[src/rtl/float_add_arbiter.sv]
// float_add_arbiter: shares one registered float_24_8 adder among NREQ requesters.
// Requesters are granted one per cycle (round-robin by default), ids ride an
// ADD_LAT-deep shift register next to the adder, and sums land in a result FIFO
// in issue order. Issue is credit-gated so the FIFO can never overflow.
//
// Build option: define FLOAT_ADD_ARB_FIXED_PRIO_EN for fixed priority (lowest
// index wins); otherwise round-robin starting after the most recent grant.
//
// Handshake: a transfer happens on a cycle where valid and ready are both high.
// A source holds valid and data stable until accepted and never derives valid
// from ready; ready may depend combinationally on valid (req_ready does).
// Operands are packed {sgn, exp[7:0], man[22:0]}, 32 bits per lane.
module float_add_arbiter #(
  parameter int NREQ       = 4,
  parameter int ADD_LAT    = 1,
  parameter int FIFO_DEPTH = 4   // must be >= ADD_LAT+1
) (
  input  logic                    clk,
  input  logic                    reset,
  input  logic [NREQ-1:0]         req_valid,
  output logic [NREQ-1:0]         req_ready,
  input  logic [NREQ*32-1:0]      req_a,
  input  logic [NREQ*32-1:0]      req_b,
  output logic [31:0]             add_a,
  output logic [31:0]             add_b,
  input  logic [31:0]             add_sum,
  output logic                    res_valid,
  input  logic                    res_ready,
  output logic [$clog2(NREQ)-1:0] res_id,
  output logic [31:0]             res_data
);

  localparam int IDW = $clog2(NREQ);
  localparam int PW  = (FIFO_DEPTH > 1) ? $clog2(FIFO_DEPTH) : 1;
  localparam int CW  = $clog2(FIFO_DEPTH + ADD_LAT + 2);

  // In-flight tracking alongside the adder pipeline
  logic [ADD_LAT-1:0] sr_v;
  logic [IDW-1:0]     sr_id [ADD_LAT];

  // Result FIFO
  logic [IDW-1:0]     mem_id   [FIFO_DEPTH];
  logic [31:0]        mem_data [FIFO_DEPTH];
  logic [PW-1:0]      wr_ptr;
  logic [PW-1:0]      rd_ptr;
  logic [CW-1:0]      occ;

  logic [CW-1:0]      infl;
  logic               push;
  logic               pop;
  logic               permit;
  logic               win_found;
  logic [IDW-1:0]     win_idx;
  logic               issue;

`ifndef FLOAT_ADD_ARB_FIXED_PRIO_EN
  logic [IDW-1:0]     last_q;
`endif

  function automatic logic [PW-1:0] ptr_inc(input logic [PW-1:0] p);
    return (p == PW'(FIFO_DEPTH - 1)) ? '0 : p + 1'b1;
  endfunction

  assign push      = sr_v[ADD_LAT-1];
  assign res_valid = (occ != '0);
  assign pop       = res_valid & res_ready;
  assign res_id    = res_valid ? mem_id[rd_ptr]   : '0;
  assign res_data  = res_valid ? mem_data[rd_ptr] : '0;

  // Count operations still inside the adder pipeline
  always_comb begin
    infl = '0;
    for (int s = 0; s < ADD_LAT; s++) begin
      infl = infl + CW'(sr_v[s]);
    end
  end

  // Credit: every in-flight op plus every stored result needs a FIFO slot;
  // a pop this cycle frees one. Written without subtraction to avoid wrap.
  assign permit = (infl + occ) < (CW'(FIFO_DEPTH) + CW'(pop));

  // Pick the winning requester among those presenting valid
  always_comb begin
    logic [IDW-1:0] idx;
    win_found = 1'b0;
    win_idx   = '0;
    idx       = '0;
`ifdef FLOAT_ADD_ARB_FIXED_PRIO_EN
    for (int i = NREQ - 1; i >= 0; i--) begin
      idx = IDW'(i);
      if (req_valid[idx]) begin
        win_found = 1'b1;
        win_idx   = idx;
      end
    end
`else
    for (int k = 1; k <= NREQ; k++) begin
      idx = IDW'((int'(last_q) + k) % NREQ);
      if (!win_found && req_valid[idx]) begin
        win_found = 1'b1;
        win_idx   = idx;
      end
    end
`endif
  end

  // Grant, issue and adder operand drive; everything quiet while in reset
  always_comb begin
    req_ready = '0;
    issue     = 1'b0;
    add_a     = '0;
    add_b     = '0;
    if (!reset && win_found && permit) begin
      req_ready[win_idx] = 1'b1;
      issue              = 1'b1;
      add_a              = req_a[win_idx*32 +: 32];
      add_b              = req_b[win_idx*32 +: 32];
    end
  end

`ifndef FLOAT_ADD_ARB_FIXED_PRIO_EN
  // Remember the most recent grant for the round-robin search
  always_ff @(posedge clk) begin
    if (reset) begin
      last_q <= IDW'(NREQ - 1);
    end else if (issue) begin
      last_q <= win_idx;
    end
  end
`endif

  // Shift the requester id along with the adder latency
  always_ff @(posedge clk) begin
    if (reset) begin
      sr_v <= '0;
      for (int s = 0; s < ADD_LAT; s++) begin
        sr_id[s] <= '0;
      end
    end else begin
      for (int s = ADD_LAT - 1; s > 0; s--) begin
        sr_v[s]  <= sr_v[s-1];
        sr_id[s] <= sr_id[s-1];
      end
      sr_v[0]  <= issue;
      sr_id[0] <= win_idx;
    end
  end

  // Result FIFO: capture the sum when its id leaves the pipeline, pop on accept
  always_ff @(posedge clk) begin
    if (reset) begin
      wr_ptr <= '0;
      rd_ptr <= '0;
      occ    <= '0;
    end else begin
      if (push) begin
        mem_id[wr_ptr]   <= sr_id[ADD_LAT-1];
        mem_data[wr_ptr] <= add_sum;
        wr_ptr           <= ptr_inc(wr_ptr);
      end
      if (pop) begin
        rd_ptr <= ptr_inc(rd_ptr);
      end
      occ <= occ + CW'(push) - CW'(pop);
    end
  end

`ifndef SYNTHESIS
  // The credit rule must make a push into a full FIFO impossible
  always_ff @(posedge clk) begin
    if (!reset) begin
      assert (!(push && !pop && occ == CW'(FIFO_DEPTH)))
        else $error("result fifo overflow");
    end
  end
`endif

endmodule

[config.mk]
export PLATFORM = asap7
export DESIGN_NAME = float_add_arbiter
export DESIGN_NICKNAME = d
export VERILOG_FILES = /design/src/rtl/float_add_arbiter.sv
export SDC_FILE = /design/constraint.sdc
export NUM_CORES = 1
export LEC_CHECK = 0
export BUFFER_PORTS_ARGS = -buffer_cell BUFx2_ASAP7_75t_R
export CAP_MARGIN = 20
export CORE_MARGIN = 1
export CORE_UTILIZATION = 30
export CORNER = BC
export DETAILED_ROUTE_END_ITERATION = 12
export SYNTH_ARGS = -nofsm -noshare
export SYNTH_HDL_FRONTEND = slang
export SYNTH_SLANG_ARGS = --single-unit
[constraint.sdc]
# times in ps, capacitances in fF
create_clock -name clk -period 260 [get_ports clk]
set_input_delay 26 -clock clk [delete_from_list [all_inputs] [get_ports clk]]
set_output_delay 26 -clock clk [all_outputs]
set_load 0.5 [all_outputs]
# Yosys cells after proc, flatten, opt, wreduce, memory -nomap -nowiden
# Memories as Yosys holds them, arrays and structs flattened. A register that Yosys moved wholly into a read port is not among the register bits.
# Index checks and enable logic that the tools add are counted.
# W data, S select, Z words.
[word_totals]
register_bits = 10
ramBits = 138
input_bits = 295
out_inout_bits = 103
elab_cells = 79
memories = 3
[op_classes]
addsub = 9
magnitude_cmp = 7
n_eq_ne = 2
n_shift = 2
mux = 38
bitwise = 1
n_reduce_logical = 12
[memory_table]
columns = ["memory", "words", "word_bits", "read_ports", "rd_ports_with_merged_regs", "write_ports", "line_no", "rtl"]
rows = [
  ["mem_data", 4, 32, 1, 1, 1, "43", "logic [31:0] mem_data [FIFO_DEPTH];"],
  ["mem_id", 4, 2, 1, 1, 1, "42", "logic [IDW-1:0] mem_id [FIFO_DEPTH];"],
  ["sr_id", 1, 2, 1, 0, 1, "39", "logic [IDW-1:0] sr_id [ADD_LAT];"],
]
[ops]
columns = ["op", "n"]
rows = [
  ["$shiftx A128 B8 Y32", 2],
  ["$mux W32", 3],
  ["$mux W2", 12],
  ["$mux W1", 17],
  ["$lt A2 B3 Y1 const B", 5],
  ["$add A2 B1 Y2 const B", 4],
  ["$bmux W1 S2", 4],
  ["$logic_and A1 B1 Y1", 6],
  ["$add A2 B2 Y2 const B", 2],
  ["$eq A2 B2 Y1 const B", 2],
  ["$logic_not A1 Y1", 4],
  ["$mux W4", 1],
  ["$add A3 B1 Y3", 1],
  ["$add A3 B1 Y3 const A", 1],
  ["$lt A3 B3 Y1", 1],
  ["$reduce_bool A3 Y1", 1],
  ["$sub A3 B1 Y3", 1],
  ["$demux W1 S2", 1],
  ["$ge A2 B1 Y1 const B", 1],
  ["$reduce_or A2 Y1", 1],
  ["$and A1 B1 Y1", 1],
]

# Longest topological paths before layout
# Gate-level depths: netlist of run 1.
[depth]
depth_word = 18
ltp_mapped = 9
mapped_depth_nobuf = 6

# Worst setup path after synthesis of run 1
# Ideal clock, no wire load.
[synth_path]
path_kind = "register to output"
start = "reg occ[1]"
end = "out add_a[0]"
arrival_time_ps = 191.5
t_required_ps = 234.0
path_slack_ps = 42.5
path_stages_with_launch = 9
path_buffers = 3
path_cell_list = "DFFHQNx1 -> BUFx6f -> OR3x1 -> AOI22x1 -> AO221x2 -> NOR2x2 -> BUFx3 -> BUFx2 -> AO22x2"
[synth_between]
elab_chain_cells = 6
elab_cells_between_ends = 7
classes_between = "add/sub: 2; order compare: 1; mux: 1; bitwise: 1; reduce/logical: 2"
[synth_lines]
columns = ["item", "line_no", "rtl"]
rows = [
  ["start, declared", "46", "logic [CW-1:0] occ;"],
  ["start signal, assigned", "164", "occ <= occ + CW'(push) - CW'(pop);"],
  ["$reduce_bool A3 Y1", "65", "assign res_valid = (occ != '0);"],
  ["$and A1 B1 Y1", "66", "assign pop = res_valid & res_ready;"],
  ["$add A3 B1 Y3", "80", "assign permit = (infl + occ) < (CW'(FIFO_DEPTH) + CW'(pop));"],
  ["$lt A3 B3 Y1 *", "80", ""],
  ["$logic_and A1 B1 Y1 *", "113", "if (!reset && win_found && permit) begin"],
  ["$mux W32 *", "113", ""],
  ["end, declared", "24", "output logic [31:0] add_a,"],
]
# Every way passes the cells marked *; elsewhere a longest branch is shown, timed or not.

# Worst setup path in the final report of run 1
[layout_path]
start = "reg occ[0]"
end = "out add_b[16]"
[layout_between]
elab_chain_cells = 6
elab_cells_between_ends = 7
classes_between = "add/sub: 2; order compare: 1; mux: 1; bitwise: 1; reduce/logical: 2"
[layout_lines]
columns = ["item", "line_no", "rtl"]
rows = [
  ["$reduce_bool A3 Y1", "65", ""],
  ["$and A1 B1 Y1", "66", ""],
  ["$add A3 B1 Y3", "80", ""],
  ["$lt A3 B3 Y1 *", "80", ""],
  ["$logic_and A1 B1 Y1 *", "113", ""],
  ["$mux W32 *", "113", ""],
  ["end, declared", "25", "output logic [31:0] add_b,"],
]
# Marks and branches as above.

==> run summary, run 1 <==
Run status - finished, violations left
Violated checks - setup timing
Synth Instances - 1169
Max H-tree Level - 4
Syn Area/Cell - 0.121 um^2
Number of antenna-violating nets in the routed design - 0
Worst setup margin - -30.3 ps
I/O pin total - 398
Max-slew headroom - 66.2%
Global-route usage over all layers - 8.42%
Die height - 23.7 um
Yosys top cell by area - DFFHQNx1
Overall Power - 4.51 mW
CTS clock-pin slew for the worst setup and hold paths - 11 ps
Top Layer Used - M5
DP Wirelength - 2980 um
Critical setup path kind - reg2out
#FFs+latches synth - 150
Data required time of the critical path - 234 ps
Peak Freq - 3.44 GHz
Routed M4 length - 635 um
Final Max Tran Viols - 0
Setup repair after global routing missed its margin - true
Max cap viols - 0
CTS Root Cell - BUFx8
Congestion Overflow GR - 0
Clock skew after layout - 5.09 ps
Yosys top cell area share - 30.9%
Leak - 120 nW
Via density - 6.80
Adder-Cell Fraction of Synth Area - 0%
Post-Place Worst Slack - 16.8 ps
CTS tree - done
Site Rows - 80
Crit path arrival time - 264 ps
Largest net degree at the start of global routing - 57
Multi-input logic area - 85.7 um^2
Register area share after synthesis - 30.9%
Cell area after synthesis - 142 um^2
Worst Path Max Fanout - 8
Post-route cell area - 188 um^2
Compound-Gate Fraction of Synth Area - 36.0%
Simple-Gate Fraction of Synth Area - 23.3%
Pwr Density - 23900 nW/um^2
Via count - 12031
Synth area leaders - DFFHQNx1 (31%), AO22x1 (14%), NOR2x1 (8.5%)
Max VDD drop - 15100 uV
GP Congestion - 0.596
CTS buffer count - 17
Placed inst area - 171 um^2
Initial DRC count - 235
Setup violators final - 67
Die X - 23.7 um
Distinct cells, synth - 34
Vias in the first global route - 11578
Commonest non-fill, non-tap cell in the layout - BUFx2
Post-synthesis xor/xnor area fraction - 0.452%
Clock Latency Late Sink - 60 ps
# DRC - 0
Ratio of cells with drive above 1 in the final layout - 54.5%
Setup TNS - -1780 ps
FILL cells - 2307
Layout area overhead - 32.9%
DR WL M3 - 1840 um
Part of the cycle the worst path needs - 112%
TritonCTS Sinks - 150
Longest Clk Path Bufs - 2
Startpoint types - flip-flop
Initial DRT Pass Iterations - 3
Most frequent cells in the layout - BUFx2 (428), DFFHQNx1 (149), AO22x1 (140)
Drt wl/cell - 2.29 um
Final Hold Viols - 0
Sequential cell area - 43.8 um^2
Crit end category - output pin
Diode count - 0
Async set or reset register ratio after synthesis - 0%
Crit path time final - 290 ps
Syn_nets - 1464
Most common flop cell mapped by yosys - DFFHQNx1
Pin slew with the least headroom to its limit - 108 ps
Starting Density - 30.2%
Post-layout util - 40.2%
Nets - 1891
Hold Crit Class - in2reg
M2 Wirelength - 1380 um
First-pass GRT wire length - 6060 um
Largest family of logic cells by synthesized area - compound AO/OA/AOI/OAI gates
Syn. warnings - 1
Final WL - 4060 um
Core Footprint - 469 um^2
Die ar. - 564 um^2
IO Port Bufs - 397
power breakdown:
part	internal [mW]	leakage, nW	switching [mW]
Combinational	1.03	89.4	0.656
Clock	0.801	7.62	0.407
Sequential	1.38	23.0	0.226
routing by layer:
layer / track usage [%] / vias to the layer above
M1: - / 4917
M5: 2.93 / 0
M7: 0 / -
M4: 6.35 / 175
M2: 16.0 / 6201
M3: 16.3 / 738
M6: 0 / 0
flip-flops by register name, indices dropped and copies added (netlist names), named ones only:
signal and flops:
last_q 2, mem_data 128, mem_id 8, occ 3
push 1, rd_ptr 2, sr_id 2, wr_ptr 2
cell usage after synthesis (all sizes together), types with 3 or more instances:
library cell / number
AND2: 134
AND3: 11
AO21: 129
AO22: 192
BUF: 115
DFFHQN: 150
INV: 81
NAND2: 78
NOR2: 138
OA21: 46
OA211: 69
OR3: 6
XOR2: 3
worst paths after layout:
path	from	end	slack (ps)	depth (start not counted)
max	occ[0]	add_b[16]	-30	8
min	reset	sr_id[0][1]	6	4
max reg2reg	push	mem_data[1][5]	36	6
min reg2reg	sr_id[0][0]	mem_id[1][0]	46	1
critical path, cell delays in order (launching register included):
cell      delay [ps]
DFFHQNx1          45
OR3x1             26
AOI22x1           13
AO221x2           35
INVx5              6
AND2x6            21
BUFx6f            19
AO22x1            19
BUFx2             14
kinds of logic (layout without fill, tap and decap cells):
logic type      Yosys count  in the layout
flops                   150            150
simple gates            374            375
compound gates          445            445
xor+xnor                  4              4
buf+inv                 196            634
through the flow:
step	std cells	hold WS [ps]
floorplan	1169	22.4
global placement	1651	44.2
detailed placement	1651	44.7
CTS	1759	4.09
global route	1768	5.24
finish	1768	6.40
timing repair:
item                                    CTS  global route
gates resized for setup                  84            22
cloned                                    4             4
pin swaps                                11            22
endpoints found under the hold margin   129             0
endpoints found under the setup margin   77           100
setup buffers                             7             5
hold buffers                             66             0
area by class of cell:
class | count | share of cell area, %
clock buffer | 24 | 3.77
clock inverter | 7 | 0.333
inverter | 81 | 1.92
multi-input combinational | 824 | 45.4
sequential | 150 | 23.2
tap | 160 | 2.48
timing repair buffer | 522 | 22.8
(Power assumes the default switching activity.)
==> run 2: changes to the inputs <==
Settings changed: REMOVE_ABC_BUFFERS set to 1.
==> run 2 against run 1 <==
Against the previous run:
- the run still ends with setup timing unresolved
- register-to-register slack is essentially flat
- routed wire length down 3.0%
- utilization rose by 0.43 points
- clock skew is 1.9 ps higher
- clock power up 13%
- sequential power is essentially flat
- non-clock buffer count up 11
- critical path depth down 1
- via count down 1.3%
- critical path type unchanged
- critical endpoint is now add_b[28]
- highest routed layer unchanged
==> run summary, run 2 (synthesis results as in run 1) <==
Final WL - 3930 um (was 4060 um)
DP Wirelength - 2920 um (was 2980 um)
Pin slew with the least headroom to its limit - 127 ps (was 108 ps)
Crit path time final - 296 ps (was 290 ps)
Site Rows - 80 (unchanged)
Most frequent cells in the layout - BUFx2 (417), DFFHQNx1 (149), AO22x1 (140) (was BUFx2 (428), DFFHQNx1 (149), AO22x1 (140))
Final Hold Viols - 0 (unchanged)
Setup repair after global routing missed its margin - true (unchanged)
Non-Filler Instances - 1780 (was 1768)
Max cap viols - 0 (unchanged)
I/O pin total - 398 (unchanged)
Die ar. - 564 um^2 (unchanged)
Part of the cycle the worst path needs - 114% (was 112%)
Biggest regs - mem_data: 128 flops, mem_id: 8 flops, occ: 3 flops (unchanged)
Clock skew after layout - 7.00 ps (was 5.09 ps)
FILL cells - 2277 (was 2307)
Initial DRC count - 186 (was 235)
Core Footprint - 469 um^2 (unchanged)
Most flops, register - mem_data (unchanged)
Die height - 23.7 um (unchanged)
Number of antenna-violating nets in the routed design - 0 (unchanged)
Run status - finished, violations left (unchanged)
Via count - 11875 (was 12031)
# DRC - 0 (unchanged)
Ratio of cells with drive above 1 in the final layout - 54.8% (was 54.5%)
Drt wl/cell - 2.21 um (was 2.29 um)
Peak Freq - 3.37 GHz (was 3.44 GHz)
Overall Power - 4.69 mW (was 4.51 mW)
CTS tree - done (unchanged)
Leak - 119 nW (was 120 nW)
TritonCTS Sinks - 150 (unchanged)
Hold Crit Class - in2reg (unchanged)
Global-route usage over all layers - 8.18% (was 8.42%)
Violated checks - setup timing (unchanged)
First-pass GRT wire length - 5940 um (was 6060 um)
Routed M4 length - 637 um (was 635 um)
M2 Wirelength - 1350 um (was 1380 um)
Vias in the first global route - 11471 (was 11578)
GP Congestion - 0.588 (was 0.596)
Diode count - 0 (unchanged)
IO Port Bufs - 397 (unchanged)
Placed cells - 1658 (was 1651)
Layout area overhead - 34.4% (was 32.9%)
Post-Place Worst Slack - 21.7 ps (was 16.8 ps)
Longest Clk Path Bufs - 2 (unchanged)
Crit end category - output pin (unchanged)
Max-slew headroom - 60.3% (was 66.2%)
Setup violators final - 68 (was 67)
CP bufs+invs - 2 (was 3)
Max reg flops - 128 (unchanged)
CTS buffer count - 17 (unchanged)
Worst Path Max Fanout - 37 (was 8)
Cell chain of the critical path - NAND2x1 -> OA211x2 -> OAI21x1 -> BUFx6f -> AO22x1 -> AO22x2 -> BUFx3 (was OR3x1 -> AOI22x1 -> AO221x2 -> INVx5 -> AND2x6 -> BUFx6f -> AO22x1 -> BUFx2)
DR WL M3 - 1760 um (was 1840 um)
Commonest non-fill, non-tap cell in the layout - BUFx2 (unchanged)
Placed inst area - 171 um^2 (about the same)
Largest net degree at the start of global routing - 64 (was 57)
Max H-tree Level - 4 (unchanged)
Setup TNS - -2105 ps (was -1780 ps)
Starting Density - 30.2% (unchanged)
Max VDD drop - 13300 uV (was 15100 uV)
Die X - 23.7 um (unchanged)
Critical setup path kind - reg2out (unchanged)
CTS clock-pin slew for the worst setup and hold paths - 15 ps (was 11 ps)
Final Max Tran Viols - 0 (unchanged)
Slowest CP cell - DFFHQNx1 (unchanged)
Top cell family by delay on the critical path - compound AO/OA/AOI/OAI gates (unchanged)
Startpoint types - flip-flop (unchanged)
Initial DRT Pass Iterations - 4 (was 3)
Crit path arrival time - 270 ps (was 264 ps)
Pwr Density - 24600 nW/um^2 (was 23900 nW/um^2)
Clock Latency Late Sink - 62 ps (was 60 ps)
Data required time of the critical path - 234 ps (about the same)
Slowest Stage Delay on Critical Path - 47 ps (was 45 ps)
Congestion Overflow GR - 0 (unchanged)
Nets - 1902 (was 1891)
Worst setup margin - -36.5 ps (was -30.3 ps)
Post-route cell area - 191 um^2 (was 188 um^2)
CTS Root Cell - BUFx8 (unchanged)
Via density - 6.67 (was 6.80)
[run 2: what timing repair did]
item / 4_1_cts / 5_1_grt
hold endpoints to repair: 129 / 1
setup buffers: 12 / 8
hold buffers: 66 / 1
gates cloned: 1 / 5
pin swaps: 5 / 13
gates resized for setup: 70 / 41
setup endpoints to repair: 92 / 88
[run 2: cell type report]
cell class / instances / area, um^2 / area share (%)
sequential: 150 / 43.8 / 23.0
multi-input combinational: 824 / 85.6 / 44.9
clock buffer: 24 / 7.96 / 4.18
inverter: 81 / 3.62 / 1.90
timing repair buffer: 533 / 43.1 / 22.6
tap: 160 / 4.67 / 2.45
clock inverter: 8 / 1.76 / 0.926
[run 2: worst reg2reg max path: stages, from the launching register on]
cell	delay, ps
DFFHQNx1	44
BUFx3	27
OR3x1	39
NOR2x2	13
BUFx6f	21
NOR2x1	55
AO21x1	19
[run 2: report_power, final]
part,switching [mW],leakage [nW],internal [mW]
combinational,0.671,87.5,1.05
clock,0.444,8.87,0.921
sequential,0.220,23.0,1.38
total,1.33,119,3.36
[run 2: per-layer routing]
layer	vias to the layer above	track usage [%]	share of wire [%]
M7	-	0	0
M6	0	0	0
M5	0	2.77	4.8
M4	183	6.33	16
M3	739	15.1	45
M2	6014	16.3	34
M1	4939	-	-
[run 2: path summary, 6_finish.rpt]
check,from,end,slack [ps],cells past startpoint
min reg2reg,sr_id[0][1],mem_id[1][1],46,1
min,reset,sr_id[0][1],6,4
max reg2reg,push,mem_data[1][17],35,6
max,last_q[0],add_b[28],-36,7
[run 2: stage by stage]
stage	util, %	hold slack [ps]
after detailed placement	36.5	44.7
after floorplan	-	22.4
after global routing	40.6	5.40
after global placement	36.5	44.4
after CTS	40.2	0.295
final	40.6	6.05
==> run 3: changes to the inputs <==
Settings changed: CTS_BUF_LIST set to BUFx16f_ASAP7_75t_R.
==> run 3 against run 2 <==
Against the previous run:
- the flow still finishes with violations (setup timing)
- maximum frequency increased by 3.6%
- hold slack got worse by 0.18 ps
- sequential power about the same
- via count decreased by 0.30%
- register-to-register slack better by 4 ps
- sequential cell count unchanged
- sequential share of layout area grew 0.40 points
- clock skew is 2.0 ps higher
- global-route usage shrank 0.057 points
- routed wire length is 0.89% lower
- clock power down 9%
- setup slack better by 10 ps
==> run summary, run 3 (synthesis results as in run 1) <==
Run status - finished, violations left (unchanged)
Violated checks - setup timing (unchanged)
Final WL - 3900 um (was 3930 um)
Initial DRT Pass Iterations - 4 (unchanged)
Starting Density - 30.2% (unchanged)
Pwr Density - 24200 nW/um^2 (was 24600 nW/um^2)
M2 Wirelength - 1350 um (about the same)
Drt wl/cell - 2.23 um (was 2.21 um)
Max cap viols - 0 (unchanged)
Leak - 117 nW (was 119 nW)
Max H-tree Level - 4 (unchanged)
Die X - 23.7 um (unchanged)
DP Wirelength - 2920 um (unchanged)
TritonCTS Sinks - 150 (unchanged)
Clock skew after layout - 8.99 ps (was 7.00 ps)
Initial DRC count - 169 (was 186)
Setup TNS - -1420 ps (was -2105 ps)
Site Rows - 80 (unchanged)
CTS tree - done (unchanged)
I/O pin total - 398 (unchanged)
Most frequent cells in the layout - BUFx2 (388), DFFHQNx1 (149), AO22x1 (140) (was BUFx2 (417), DFFHQNx1 (149), AO22x1 (140))
Most flops, register - mem_data (unchanged)
Max VDD drop - 12500 uV (was 13300 uV)
Die ar. - 564 um^2 (unchanged)
Proportion of power drawn by combinational gates - 37.2% (was 36.7%)
Part of the cycle the worst path needs - 110% (was 114%)
Max reg flops - 128 (unchanged)
Clock power frac - 27.4% (was 29.1%)
Ratio of cells with drive above 1 in the final layout - 53.9% (was 54.8%)
CTS Root Cell - BUFx16f (was BUFx8)
Crit path arrival time - 260 ps (was 270 ps)
Via density - 6.77 (was 6.67)
Hold Crit Class - in2reg (unchanged)
Biggest regs - mem_data: 128 flops, mem_id: 8 flops, occ: 3 flops (unchanged)
Worst setup margin - -26.1 ps (was -36.5 ps)
Setup repair after global routing missed its margin - true (unchanged)
Startpoint types - flip-flop (unchanged)
Pin slew with the least headroom to its limit - 114 ps (was 127 ps)
DR WL M3 - 1720 um (was 1760 um)
Crit end category - output pin (unchanged)
Post-Place Worst Slack - 21.7 ps (unchanged)
Clock Latency Late Sink - 52 ps (was 62 ps)
Diode count - 0 (unchanged)
Final Hold Viols - 0 (unchanged)
Max-slew headroom - 64.5% (was 60.3%)
Worst Path Max Fanout - 23 (was 37)
CTS buffer count - 17 (unchanged)
Global-route usage over all layers - 8.12% (was 8.18%)
# DRC - 0 (unchanged)
Peak Freq - 3.50 GHz (was 3.37 GHz)
Switching Fraction - 29.2% (was 28.4%)
First-pass GRT wire length - 5880 um (was 5940 um)
Setup violators final - 68 (unchanged)
GP Congestion - 0.588 (unchanged)
Internal power - 3.21 mW (was 3.36 mW)
Placed cells - 1658 (unchanged)
Layout area overhead - 32.1% (was 34.4%)
Data required time of the critical path - 234 ps (about the same)
NetSw - 1.33 mW (about the same)
Non-Filler Instances - 1750 (was 1780)
Core Footprint - 469 um^2 (unchanged)
Longest Clk Path Bufs - 2 (unchanged)
Commonest non-fill, non-tap cell in the layout - BUFx2 (unchanged)
CTS clock-pin slew for the worst setup and hold paths - 14 ps (was 15 ps)
Number of antenna-violating nets in the routed design - 0 (unchanged)
Critical setup path kind - reg2out (unchanged)
Crit path time final - 286 ps (was 296 ps)
Die height - 23.7 um (unchanged)
Via count - 11839 (was 11875)
Nets - 1872 (was 1902)
Largest net degree at the start of global routing - 64 (unchanged)
Routed M4 length - 645 um (was 637 um)
Reg power frac - 35.4% (was 34.2%)
Vias in the first global route - 11258 (was 11471)
IO Port Bufs - 397 (unchanged)
Final Max Tran Viols - 0 (unchanged)
Congestion Overflow GR - 0 (unchanged)
run 3: cell count changes in the layout (fill, tap and decap cells not counted), sizes merged:
cell / delta
BUF: -32
INV: +2
run 3: metrics by stage:
stage,hold WS [ps],power (mW),area (um^2),util (%)
after floorplan,22.4,2.86,132,-
after global placement,44.4,3.21,171,36.5
after detailed placement,44.7,3.22,171,36.5
after CTS,0.249,4.52,186,39.6
after global routing,4.21,4.69,187,39.9
final,5.87,4.54,187,39.9
run 3: path summary, 6_finish.rpt:
path         slack, ps        start  cells past startpoint               to
min reg2reg         45  sr_id[0][0]                      1     mem_id[1][0]
max                -26    last_q[0]                      7        add_a[15]
max reg2reg         39         push                      6  mem_data[1][17]
min                  6  add_sum[28]                      3  mem_data[0][28]
run 3: per-layer routing:
metal	up-vias	track usage [%]	part of all wire, %
M1	4880	-	-
M2	6021	16.2	35
M3	749	14.9	44
M4	189	6.38	17
M5	0	2.76	4.7
M6	0	0	0
M7	-	0	0
run 3: power groups by stage:
stage / combinational (mW) / clock, mW / sequential (mW)
finish: 1.69 / 1.24 / 1.60
detailed placement: 1.58 / 0 / 1.63
CTS: 1.66 / 1.26 / 1.61
global placement: 1.58 / 0 / 1.63
floorplan: 1.22 / 0 / 1.64
global route: 1.78 / 1.29 / 1.62
run 3: layout make-up:
cell class	instances	area, um^2
tap	160	4.67
clock inverter	10	1.88
fill	2251	282
sequential	150	43.8
multi-input combinational	824	85.6
inverter	81	3.62
clock buffer	22	7.06
timing repair buffer	503	40.7
run 3: worst max-delay path, cell delays in order, from the launching register on:
cell	delay [ps]
DFFHQNx1	46
NAND2x1	10
OA211x2	32
OAI21x1	26
BUFx3	31
AO22x1	23
AO22x1	18
BUFx2	13
run 3: what timing repair did:
action                                 4_1_cts  5_1_grt
endpoints found under the hold margin      129        0
setup buffers                               11        9
setup endpoints to repair                   68       79
gates cloned                                 1        3
gates resized for setup                     70       34
hold buffers                                38        0
pin swaps                                    5       13
